**src/rtl/button_conditioner.sv**
```systemverilog
// Debounces a "set" and a "clear" push-button and, on each qualified set press,
// captures the slide-switch byte into one of eight slots.
//
// state   | meaning
// --------+-----------------------------------------------------------
// IDLE    | button released and stable; waiting for a high sample
// ARM     | button seen high; counting consecutive high samples
// PRESSED | debounced press accepted; waiting for a low sample
// RELEASE | button seen low; counting consecutive low samples
module button_conditioner #(
    parameter int unsigned DB_CYCLES = 250000
) (
    input  logic       clk,
    input  logic       rst_n,
    input  logic       btn_set_raw,
    input  logic       btn_clr_raw,
    input  logic [7:0] sw_in,
    output logic       byte_strobe,
    output logic [7:0] byte_out,
    output logic [2:0] byte_idx,
    output logic       full,
    output logic       set_held
);

    typedef enum logic [1:0] {
        IDLE    = 2'd0,
        ARM     = 2'd1,
        PRESSED = 2'd2,
        RELEASE = 2'd3
    } db_state_t;

    localparam logic [19:0] DB_LAST = 20'(DB_CYCLES - 1);

    logic [1:0] set_sync;
    logic [1:0] clr_sync;
    logic [7:0] sw_sync1;
    logic [7:0] sw_sync2;
    logic       set_s;
    logic       clr_s;

    db_state_t   set_state, set_state_nxt;
    db_state_t   clr_state, clr_state_nxt;
    logic [19:0] set_cnt, set_cnt_nxt;
    logic [19:0] clr_cnt, clr_cnt_nxt;
    logic        set_press;
    logic        clr_press;

    logic [3:0]  fill_cnt;

    always_ff @(posedge clk or negedge rst_n) begin
        if (!rst_n) begin
            set_sync <= 2'b00;
            clr_sync <= 2'b00;
            sw_sync1 <= 8'h00;
            sw_sync2 <= 8'h00;
        end else begin
            set_sync <= {set_sync[0], btn_set_raw};
            clr_sync <= {clr_sync[0], btn_clr_raw};
            sw_sync1 <= sw_in;
            sw_sync2 <= sw_sync1;
        end
    end

    assign set_s = set_sync[1];
    assign clr_s = clr_sync[1];

    always_ff @(posedge clk or negedge rst_n) begin
        if (!rst_n) begin
            set_state <= IDLE;
            clr_state <= IDLE;
            set_cnt   <= 20'd0;
            clr_cnt   <= 20'd0;
        end else begin
            set_state <= set_state_nxt;
            clr_state <= clr_state_nxt;
            set_cnt   <= set_cnt_nxt;
            clr_cnt   <= clr_cnt_nxt;
        end
    end

    always_comb begin
        set_state_nxt = set_state;
        set_cnt_nxt   = set_cnt;
        set_press     = 1'b0;
        case (set_state)
            IDLE: begin
                if (set_s) begin
                    set_state_nxt = ARM;
                    set_cnt_nxt   = 20'd0;
                end
            end
            ARM: begin
                if (!set_s) begin
                    set_state_nxt = IDLE;
                end else if (set_cnt == DB_LAST) begin
                    set_state_nxt = PRESSED;
                    set_press     = 1'b1;
                end else begin
                    set_cnt_nxt = set_cnt + 20'd1;
                end
            end
            PRESSED: begin
                if (!set_s) begin
                    set_state_nxt = RELEASE;
                    set_cnt_nxt   = 20'd0;
                end
            end
            RELEASE: begin
                // A bounce back high returns to PRESSED without a new press event
                if (set_s) begin
                    set_state_nxt = PRESSED;
                end else if (set_cnt == DB_LAST) begin
                    set_state_nxt = IDLE;
                end else begin
                    set_cnt_nxt = set_cnt + 20'd1;
                end
            end
            default: set_state_nxt = IDLE;
        endcase
    end

    always_comb begin
        clr_state_nxt = clr_state;
        clr_cnt_nxt   = clr_cnt;
        clr_press     = 1'b0;
        case (clr_state)
            IDLE: begin
                if (clr_s) begin
                    clr_state_nxt = ARM;
                    clr_cnt_nxt   = 20'd0;
                end
            end
            ARM: begin
                if (!clr_s) begin
                    clr_state_nxt = IDLE;
                end else if (clr_cnt == DB_LAST) begin
                    clr_state_nxt = PRESSED;
                    clr_press     = 1'b1;
                end else begin
                    clr_cnt_nxt = clr_cnt + 20'd1;
                end
            end
            PRESSED: begin
                if (!clr_s) begin
                    clr_state_nxt = RELEASE;
                    clr_cnt_nxt   = 20'd0;
                end
            end
            RELEASE: begin
                if (clr_s) begin
                    clr_state_nxt = PRESSED;
                end else if (clr_cnt == DB_LAST) begin
                    clr_state_nxt = IDLE;
                end else begin
                    clr_cnt_nxt = clr_cnt + 20'd1;
                end
            end
            default: clr_state_nxt = IDLE;
        endcase
    end

    // Clear has priority over a simultaneous set press
    always_ff @(posedge clk or negedge rst_n) begin
        if (!rst_n) begin
            byte_strobe <= 1'b0;
            byte_out    <= 8'h00;
            byte_idx    <= 3'd0;
            fill_cnt    <= 4'd0;
        end else begin
            byte_strobe <= 1'b0;
            if (clr_press) begin
                fill_cnt <= 4'd0;
            end else if (set_press && !full) begin
                byte_strobe <= 1'b1;
                byte_out    <= sw_sync2;
                byte_idx    <= fill_cnt[2:0];
                fill_cnt    <= fill_cnt + 4'd1;
            end
        end
    end

    assign full     = (fill_cnt == 4'd8);
    assign set_held = (set_state == PRESSED) || (set_state == RELEASE);

endmodule

```
**config.mk**
```make
export PLATFORM = asap7
export DESIGN_NAME = button_conditioner
export DESIGN_NICKNAME = d
export VERILOG_FILES = /design/src/rtl/button_conditioner.sv
export SDC_FILE = /design/constraint.sdc
export NUM_CORES = 1
export LEC_CHECK = 0
export ABC_AREA = 1
export BUFFER_PORTS_ARGS = -buffer_cell BUFx4_ASAP7_75t_R
export CORE_MARGIN = 1.5
export CORE_UTILIZATION = 60
export CORNER = TC
export CTS_CLUSTER_DIAMETER = 30
export DETAILED_ROUTE_END_ITERATION = 7
export GPL_ROUTABILITY_DRIVEN = 0
export PLACE_DENSITY = 0.85
export SYNTH_ARGS = -nofsm -noshare
export SYNTH_HDL_FRONTEND = slang
export SYNTH_SLANG_ARGS = --single-unit
```
**constraint.sdc**
```tcl
# times in ps, capacitances in fF
create_clock -name clk -period 340 [get_ports clk]
set_clock_uncertainty 10 [all_clocks]
set_input_delay 17 -clock clk [delete_from_list [all_inputs] [get_ports clk]]
set_output_delay 17 -clock clk [all_outputs]
set_load 1 [all_outputs]
```
* Word-level counts from Yosys, hierarchy flattened
Cells that the tools add are included.
Storage, ports and cells: ROM bits 0, output and inout port bits 14, bits in latches 0, bits in registers 80, bits in writable memories 0, memories kept 0
Operators by class: magnitude comparators 0, div/mod/pow operators 0, mux-type cells 36, bitwise gates (word level) 1, $mul 0, reductions and logical operators 11, add/subtract/negate cells 3, shift operators 0, eq/ne operators 21
Operator list (number):
- $mux W20 | 10
- $pmux W20 S4 | 2
- $add A20 B1 Y20 const B | 2
- $eq A20 B18 Y1 const B | 2
- $mux W2 | 12
- $ne A2 B2 Y1 const B | 8
- $pmux W2 S4 | 2
- $reduce_and A4 Y1 | 4
- $ne A3 B3 Y1 const B | 4
- $eq A2 B2 Y1 const B | 4
- $mux W1 | 8
- $mux W4 | 2
- $add A4 B1 Y4 const B | 1
- $eq A2 B1 Y1 const B | 2
- $eq A4 B4 Y1 const B | 1
- $logic_not A2 Y1 | 2
- $reduce_and A2 Y1 | 1
- $reduce_bool A2 Y1 | 1
- $logic_and A1 B1 Y1 | 1
- $logic_not A1 Y1 | 1
- $logic_or A1 B1 Y1 | 1
- $not A1 Y1 | 1

* Longest topological paths before layout
Gate-level depths: netlist of run 1.
word-level depth 7, depth in mapped cells 11, depth with buffers taken out 9

* Least setup slack after synthesis of run 1
OpenSTA, ideal clock, no wires.
path kind register -> register, start register set_cnt[0], end register set_cnt[12], data required time 302.0 ps, cell stages (with the launch flop) 10, setup slack 41.7 ps, arrival time 260.3 ps, setup time 28.0 ps, cells stage by stage DFFASRHQNx1 NOR2x2 AND2x4 NAND2x2 NOR2x2 AND3x1 BUFx6f NOR2x2 BUFx12f OAI22x1
Between the ends: word-level cells in the longest chain between the ends 4, elaborated cells on any way between the ends 6, those cells by class 1 x add/sub; 1 x eq/ne; 4 x mux
Ends and longest elaborated chain:
- start, declared | RTL line 43 | logic [19:0] set_cnt, set_cnt_nxt;
- start signal, assigned | RTL line 76 | set_cnt <= set_cnt_nxt;
- $add A20 B1 Y20 or $eq A20 B18 Y1 (tied branches)
- $mux W20 (*) | RTL line 95, 112
- $mux W20 (on tied branches) | RTL line 110, 93
- $pmux W20 S4 (*) | RTL line 85 | case (set_state)
Mark *: on every way between the ends. The rest lies on a longest branch, timed or not. The select of a mux whose other input is x is not followed. A chain may end at the register's enable or synchronous reset.

* Final worst setup path of run 1
start register set_cnt[5], end register set_cnt[7]
Same word-level chain as after synthesis.

==> results of run 1 <==
==> cells in the final DEF (no fill, tap or decap), drive strengths merged <==
master / instances
BUF: 106
NOR2: 71
AO21: 20
NAND3: 19
OA21: 5
AND3: 10
AND2: 21
INV: 99
CKINVDC: 4
OR3: 4
OAI22: 1
NOR3: 10
AND4: 6
AOI21: 19
OAI21: 57
DFFASRHQN: 80
OR2: 1
XNOR2: 2
NAND2: 143
XOR2: 17
TIEHI: 80
OR4: 2
==> worst max-delay path, cell delays in order (launching register included) <==
cell         delay [ps]
DFFASRHQNx1          85
INVx1                33
NOR3x1               22
NAND2x1              23
NOR2x2               14
AOI21x1              24
NOR2x2               54
NAND2x1              38
NAND2x2              11
==> per-layer routing <==
layer  vias to the layer above  GRT usage  routed length [um]
M7                           -          0                   0
M2                        2979      0.187                 497
M4                          37     0.0139                  96
M1                        2114          -                   -
M3                         247      0.202                 832
M5                           0     0.0236                  31
M6                           0          0                   0
==> final timing paths <==
check	startpoint	to	cells past startpoint
hold reg to reg	sw_sync1[2]	sw_sync2[2]	1
hold / removal	sw_in[2]	sw_sync1[2]	5
min in group asynchronous	rst_n	clr_cnt[12]	6
max in group asynchronous	rst_n	byte_strobe	6
setup reg to reg	set_cnt[5]	set_cnt[7]	8
setup / recovery	set_cnt[5]	set_cnt[7]	8
==> sequential cells by signal (all words and copies together) (netlist names) <==
| name | cells |
|---|---|
| byte_strobe | 1 |
| set_sync | 2 |
| clr_sync | 2 |
| sw_sync1 | 8 |
| clr_cnt | 20 |
| sw_sync2 | 8 |
| set_state | 2 |
| byte_out | 8 |
| byte_idx | 3 |
| clr_state | 2 |
| set_cnt | 20 |
| fill_cnt | 4 |
==> layout make-up <==
type,instances,area [sq um]
Timing Repair Buffer,97,8.34
Multi-Input combinational cell,408,44.1
Inverter,96,4.27
Sequential cell,80,30.3
Tap cell,84,2.45
Fill cell,571,36.1
Tie cell,80,3.50
Clock buffer,9,0.919
Clock inverter,7,1.71
==> stage by stage <==
step                 util  instance area [sq um]  power (mW)  hold WS [ps]
finish              0.726                   95.6       0.442          10.8
global route        0.726                   95.6       0.458          7.88
CTS                 0.726                   95.6       0.443          8.93
detailed placement  0.680                   89.5       0.250          19.6
global placement    0.680                   89.5       0.248          19.5
floorplan               -                   84.9       0.237         -14.2
==> power by group <==
part           internal (mW)  total, mW  switching [mW]
registers              0.180      0.187         0.00698
logic                 0.0233     0.0672          0.0438
clock network         0.0645      0.188           0.124
==> cells by family (layout without fill, tap and decap cells) <==
| kind of cell | after synthesis | count (layout) | synth area share |
|---|---|---|---|
| buffers and inverters | 120 | 209 | 0.0854 |
| AO/OA/AOI/OAI | 102 | 102 | 0.138 |
| other | 1 | 80 | 0.000537 |
| XOR/XNOR | 19 | 19 | 0.0374 |
| AND/OR/NAND/NOR | 287 | 287 | 0.366 |
| flip-flops | 80 | 80 | 0.372 |
==> metrics.yaml, run 1 <==
status: "complete, no violations"
fin_nets: 784
arrival_ps: 376
crit_type: "reg2reg"
synth.ff_latch_count: 80
cts-root-buf: "BUFx4"
setup_ws_ps: 16.9
drv_slew: 0
finalCriticalPeriod_ps: 323
place_ws_ps: 22.3
endpoint_kind: "register"
cts_tree: "done"
htree_num_levels: 3
rrSetupSlack_ps: 17
power.density_nw_per_um2: 4630
yosys.area.top_type: "DFFASRHQNx1"
drc: 0
ir_drop_uv: 2070
vias_per_cell: 6.25
fin_crit_sh: 0.950
core_area_sq_um: 132
io-pin-count: 26
cts_hold_buf: 46
yosys.cell_types.count: 31
yosysSeqAreaShare: 0.372
grt_setup_unrepaired: "false"
yosysWarnings: 1
hold_path_class: "in2reg"
die-area_sq_um: 215
cts_setup_buffers: 0
area_delta_synth_final_pct: 17.4
drive_above_1_share: 0.256
antenna_left: 0
yosysMostFrequentCell: "NAND2x1"
place_inst: 799
synth_area_leaders: "DFFASRHQNx1 (37%), NAND2x1 (13%), OAI21x1 (8.2%)"
drt_pre_antenna_iters: 2
max_freq_mhz: 3090
post-dp-hpwl_mm: 1.03
crit_required_ps: 393
grt_pass1_wl_mm: 2.48
drtIter0Drc: 127
setup_tns_ps: 0
grt_usage: 0.0884
setup_viol: 0
cap_viol_max_count: 0
grt_start_max_net_pins: 80
p_leak_nw: 73.7
postSynth.asyncResetShare: 1.00
grt_pass1_vias: 5344
grt_remaining_overflow: 0
relSlewSlack: 0.606
clk_pin_slew_ps: 32
num_vias: 5377
die_w_um: 14.6
synth_top_area_frac: 0.372
crit_path_max_fanout: 18
synth_cells: 609
worstMarginPinSlew_ps: 126
crit_path_start_kind: "register"
syn_area_per_cell_sq_um: 0.134
row_count: 42
start_util: 0.618
portBuffers: 25
wirelength_mm: 1.46
wl_per_cell_um: 1.69
antenna-diode-count: 0
layout.cells.non_filler: 861
synth_common_cells: "NAND2x1 (121), INVx1 (91), DFFASRHQNx1 (80)"
insertion_delay_ps: 68
finalHoldViolations: 0
clock_sinks: 80
cts_max_path_buffers: 2
chipHeight_um: 14.6
synthFlopType: "DFFASRHQNx1"
cts_made_buffers: 9
netlist_area_sq_um: 81.4
(Power assumes the default switching activity.)
==> run 2: changes to the inputs <==
Settings changed: ABC_AREA 1 to unset, PLACE_DENSITY 0.85 to 0.86.
==> run 2 against run 1 <==
The flow now finishes with violations (hold timing). Combinational power shrank 2%. Sequential cell count is the same. Total power shrank 5.9%. Highest routed layer unchanged. Utilization grew 3.8 points. Hold slack lost 12 ps. Register-to-register slack lost 7 ps. Global-route usage shrank 0.78 points.
==> metrics.yaml, run 2 <==
status: "finished, violations left"
violations: "hold timing"
power.total_mw: 0.416  # -5.9%
setup_ws_ps: 10.0  # -6.84 ps
crit_slowest_cell: "DFFASRHQNx1"
wl_per_cell_um: 1.69  # about the same
htree_num_levels: 3  # unchanged
holdWs_ps: -1.50  # -12.3 ps
portBuffers: 25  # unchanged
grt_use_m4: 0.0194  # +0.00550
fin_area_sq_um: 73.4  # -23%
ir_drop_uv: 2360  # +14%
netlist_area_sq_um: 58.8  # -28%
cts_tree: "done"
setup_viol: 0  # unchanged
crit_type: "reg2reg"
finalCriticalPeriod_ps: 330  # +6.84 ps
placed_area_sq_um: 67.9  # -24%
die-area_sq_um: 166  # -22%
worstPathCellList: "NOR3x1 -> AND5x1 -> AND5x1 -> BUFx6f -> OR4x1 -> OA21x2"
fillers: 418  # -27%
yosys.area.top_type: "DFFASRHQNx1"
crit_path_max_fanout: 8  # -10
yosys.cell_types.count: 32  # +3.2%
grt_start_max_net_pins: 81  # +1.3%
crit_required_ps: 383  # -10 ps
yosysSeqAreaShare: 0.516  # +0.144
post-dp-hpwl_um: 746  # -28%
drtIter0Drc: 104  # -18%
layout.cells.non_filler: 637  # -26%
clk_pin_slew_ps: 45  # +14 ps
row_count: 36  # -14%
clock_sinks: 80  # unchanged
route.m4.wl_um: 116  # +21%
antenna-diode-count: 0  # unchanged
syn_area_per_cell_sq_um: 0.152  # +14%
drc: 0  # unchanged
synth_area_leaders: "DFFASRHQNx1 (52%), OR4x1 (5.7%), INVx1 (4.4%)"
drv_slew: 0  # unchanged
crit_path_frequent_cell: "AND5x1"
insertion_delay_ps: 69  # +2 ps
finalHoldViolations: 6  # +6
cpPeakStageDelay_ps: 87  # +2 ps
synthFlopType: "DFFASRHQNx1"
max_freq_mhz: 3030  # -2.1%
start_util: 0.612  # -0.00652
top_usage_layer: "M3"
grt_pass1_wl_mm: 1.81  # -27%
yosysWarnings: 1  # unchanged
postSynth.asyncResetShare: 1.00  # unchanged
arrival_ps: 373  # -3 ps
drive_above_1_share: 0.304  # +0.0483
grt_util_m2: 0.176  # -0.0111
antenna_left: 0  # unchanged
reg.largest.list: "clr_cnt (20), set_cnt (20)"
endpoint_kind: "register"
hold_path_class: "in2async"
wirelength_mm: 1.08  # -26%
synth_cells: 387  # -36%
synth_common_cells: "DFFASRHQNx1 (80), INVx1 (59), OR4x1 (33)"
chipHeight_um: 12.9  # -12%
cts_made_buffers: 9  # unchanged
place_ws_ps: 9.40  # -12.9 ps
cts_max_path_buffers: 2  # unchanged
synth.ff_latch_count: 80  # unchanged
area_delta_synth_final_pct: 24.9
m3_usage: 0.177  # -0.0251
grt_usage: 0.0806  # -0.00781
place_inst: 574  # -28%
synth_top_area_frac: 0.516  # +0.144
cts-root-buf: "BUFx2"
wl_m3_um: 587  # -29%
grt_pass1_vias: 4034  # -25%
core_area_sq_um: 96.1  # -27%
final_cell_mix: "DFFASRHQNx1 (80), TIEHIx1 (80), INVx1 (59)"
yosysMostFrequentCell: "DFFASRHQNx1"
grt_setup_unrepaired: "false"
relSlewSlack: 0.412  # -0.193
cap_viol_max_count: 0  # unchanged
num_vias: 4336  # -19%
crit_path_start_kind: "register"
drt_pre_antenna_iters: 4  # +2
die_w_um: 12.9  # -12%
wl_m2_um: 352  # -29%
grt_remaining_overflow: 0  # unchanged
fin_crit_sh: 0.971  # +0.0201
setup_tns_ps: 0  # unchanged
vias_per_cell: 6.81  # +9.0%
power.density_nw_per_um2: 5670  # +23%
p_leak_nw: 54.4  # -26%
final_util: 0.764  # +0.0381
worstMarginPinSlew_ps: 188  # +61.9 ps
fin_nets: 572  # -27%
io-pin-count: 26  # unchanged
## run 2: path summary, 6_finish.rpt
kind                             start     endpoint  slack [ps]  cells after the start
setup / recovery            clr_cnt[0]  byte_idx[0]          10                      6
hold / removal                   rst_n   set_cnt[4]          -1                      5
setup reg to reg            clr_cnt[0]  byte_idx[0]          10                      6
hold reg to reg            sw_sync1[4]  sw_sync2[4]          31                      1
max in group asynchronous        rst_n  clr_sync[0]         247                      5
min in group clk              sw_in[5]  sw_sync1[5]           5                      5
## run 2: repair_timing
action	4_1_cts	5_1_grt
setup endpoints to repair	0	11
hold buffers	44	2
endpoints found under the hold margin	90	2
setup buffers	0	1
## run 2: kinds of logic after synthesis
group                     share of synthesized area
buffers and inverters                        0.0695
AOI/OAI and AO/OA                             0.131
and+or+nand+nor                               0.258
DFF                                           0.516
other                                      0.000744
xor gates and xnor gates                     0.0246
## run 2: layout make-up
cell class | instances | area (sq um) | share of cell area
clock buffer | 9 | 0.656 | 0.00894
clock inverter | 7 | 1.20 | 0.0163
inverter | 59 | 2.58 | 0.0352
multi-input combinational | 230 | 24.5 | 0.333
sequential | 80 | 30.3 | 0.413
tap | 72 | 2.10 | 0.0286
tie | 80 | 3.50 | 0.0477
timing repair buffer | 100 | 8.60 | 0.117
## run 2: worst max-delay path, delay by kind of cell (launching register included)
kind	cells	cell delay, ps
buf+inv	1	33
flops	1	87
compound gates	1	21
simple gates	4	162
## run 2: routing by layer
| metal | part of all wire | vias to the layer above |
|---|---|---|
| M1 | - | 1625 |
| M2 | 0.33 | 2384 |
| M3 | 0.54 | 294 |
| M4 | 0.11 | 33 |
| M5 | 0.019 | 0 |
| M6 | 0 | 0 |
| M7 | 0 | - |
## run 2: where the power goes
group          leakage, nW  switching, mW  total (mW)  internal, mW
Clock                 1.58          0.114       0.156        0.0417
Sequential            12.2        0.00997       0.195         0.185
Combinational         40.6         0.0358      0.0658        0.0300
Total                 54.4          0.160       0.416         0.256
==> run 3: changes to the inputs <==
Settings changed: HOLD_SLACK_MARGIN set to 15.0.
==> run 3 against run 2 <==
The run now ends clean. Hold slack improved by 23 ps. Routed wire length rose by 5.2%. Critical path depth did not move. Register-to-register slack barely moved. Critical endpoint is now byte_idx[1]. Highest routed layer is now M7.
==> metrics.yaml, run 3 (same netlist as run 2, synthesis figures left out) <==
status: "complete, no violations"
cts_made_buffers: 9  # unchanged
drive_above_1_share: 0.318  # +0.0133
worstMarginPinSlew_ps: 187  # -1.17 ps
insertion_delay_ps: 71  # about the same
grt_start_max_net_pins: 81  # unchanged
core_area_sq_um: 96.1  # unchanged
drtIter0Drc: 123  # +18%
p_leak_nw: 55.1  # +1.4%
cts_max_path_buffers: 2  # unchanged
cts-root-buf: "BUFx2"
cts_tree: "done"
vias_per_cell: 6.88  # +1.0%
drv_slew: 0  # unchanged
clock_sinks: 80  # unchanged
fin_crit_sh: 0.972  # +0.00156
grt_usage: 0.0856  # +0.00497
setup_viol: 0  # unchanged
antenna-diode-count: 0  # unchanged
endpoint_kind: "register"
grt_pass1_wl_mm: 1.89  # +4.4%
start_util: 0.612  # unchanged
chipHeight_um: 12.9  # unchanged
crit_path_start_kind: "register"
die-area_sq_um: 166  # unchanged
crit_required_ps: 383  # about the same
io-pin-count: 26  # unchanged
fillers: 425  # +1.7%
clk_pin_slew_ps: 52  # +7 ps
drc: 0  # unchanged
htree_num_levels: 3  # unchanged
grt_pass1_vias: 4104  # +1.7%
max_freq_mhz: 3030  # -0.16%
relSlewSlack: 0.416  # +0.00364
antenna_left: 0  # unchanged
wl_per_cell_um: 1.75  # +3.4%
area_delta_synth_final_pct: 26.3
fin_area_sq_um: 74.2  # +1.1%
crit_type: "reg2reg"
grt_setup_unrepaired: "false"
power.density_nw_per_um2: 5660  # -0.15%
reg.largest.list: "clr_cnt (20), set_cnt (20)"
fin_nets: 583  # +1.9%
final_cell_mix: "DFFASRHQNx1 (80), TIEHIx1 (80), BUFx2 (65)"
portBuffers: 25  # unchanged
rrSetupSlack_ps: 9  # about the same
finalCriticalPeriod_ps: 331  # +0.531 ps
row_count: 36  # unchanged
grt_remaining_overflow: 0  # unchanged
cap_viol_max_count: 0  # unchanged
crit_path_max_fanout: 8  # unchanged
ir_drop_uv: 2600  # +10%
num_vias: 4457  # +2.8%
arrival_ps: 374  # about the same
seq_area_sq_um: 30.3  # unchanged
placed_area_sq_um: 67.9  # unchanged
setup_tns_ps: 0  # unchanged
die_w_um: 12.9  # unchanged
finalHoldViolations: 0  # -6
multi_input_area_sq_um: 24.5  # unchanged
post-dp-hpwl_um: 746  # unchanged
hold_path_class: "in2reg"
drt_pre_antenna_iters: 4  # unchanged
wirelength_mm: 1.13  # +5.2%
==> run 3: cell count changes in the layout (fill, tap and decap cells not counted) <==
cell,change
BUFx2,+11
==> run 3: per-layer routing <==
metal / global-route usage / up-vias / wire, um
M1: - / 1647 / -
M2: 0.180 / 2457 / 377
M3: 0.191 / 318 / 619
M4: 0.0182 / 31 / 104
M5: 0.0226 / 2 / 25
M6: 0.000374 / 2 / 0
M7: 0.00417 / - / 6
==> run 3: worst paths after layout <==
path,from,endpoint,cells after the start
hold / removal,sw_in[5],sw_sync1[5],6
setup / recovery,clr_cnt[0],byte_idx[1],6
max in group asynchronous,rst_n,clr_cnt[13],7
hold reg to reg,sw_sync1[6],sw_sync2[6],1
setup reg to reg,clr_cnt[0],byte_idx[1],6
min in group asynchronous,rst_n,sw_sync1[7],7
==> run 3: worst max-delay path: stages, from the launching register on <==
cell,delay [ps]
DFFASRHQNx1,87
NOR3x1,20
AND5x1,52
AND5x1,72
BUFx6f,34
OR4x1,18
OA21x2,21
==> run 3: what timing repair did <==
action / 4_1_cts / 5_1_grt
endpoints found under the hold margin: 90 / 2
setup buffers: 0 / 1
endpoints found under the setup margin: 0 / 11
hold buffers: 55 / 2
==> run 3: power by group <==
group	total (mW)	switching (mW)	internal [mW]
Combinational	0.0684	0.0368	0.0316
Clock	0.157	0.115	0.0417
Sequential	0.195	0.00998	0.185
==> run 3: layout make-up <==
cell class	count	share of cell area
clock buffer	9	0.00884
timing repair buffer	111	0.127
tie	80	0.0472
multi-input combinational	230	0.329
clock inverter	7	0.0161
inverter	59	0.0348
tap	72	0.0283
sequential	80	0.409
==> run 3: through the flow <==
step | util | power (mW) | hold WS [ps] | instances | setup slack [ps]
floorplan | - | 0.240 | -14.2 | 466 | 20.5
global placement | 0.707 | 0.253 | 19.5 | 574 | 18.6
detailed placement | 0.707 | 0.254 | 19.6 | 574 | 9.40
CTS | 0.769 | 0.414 | 19.0 | 645 | 3.98
global route | 0.773 | 0.433 | 16.8 | 648 | 2.24
finish | 0.773 | 0.420 | 21.3 | 648 | 9.50
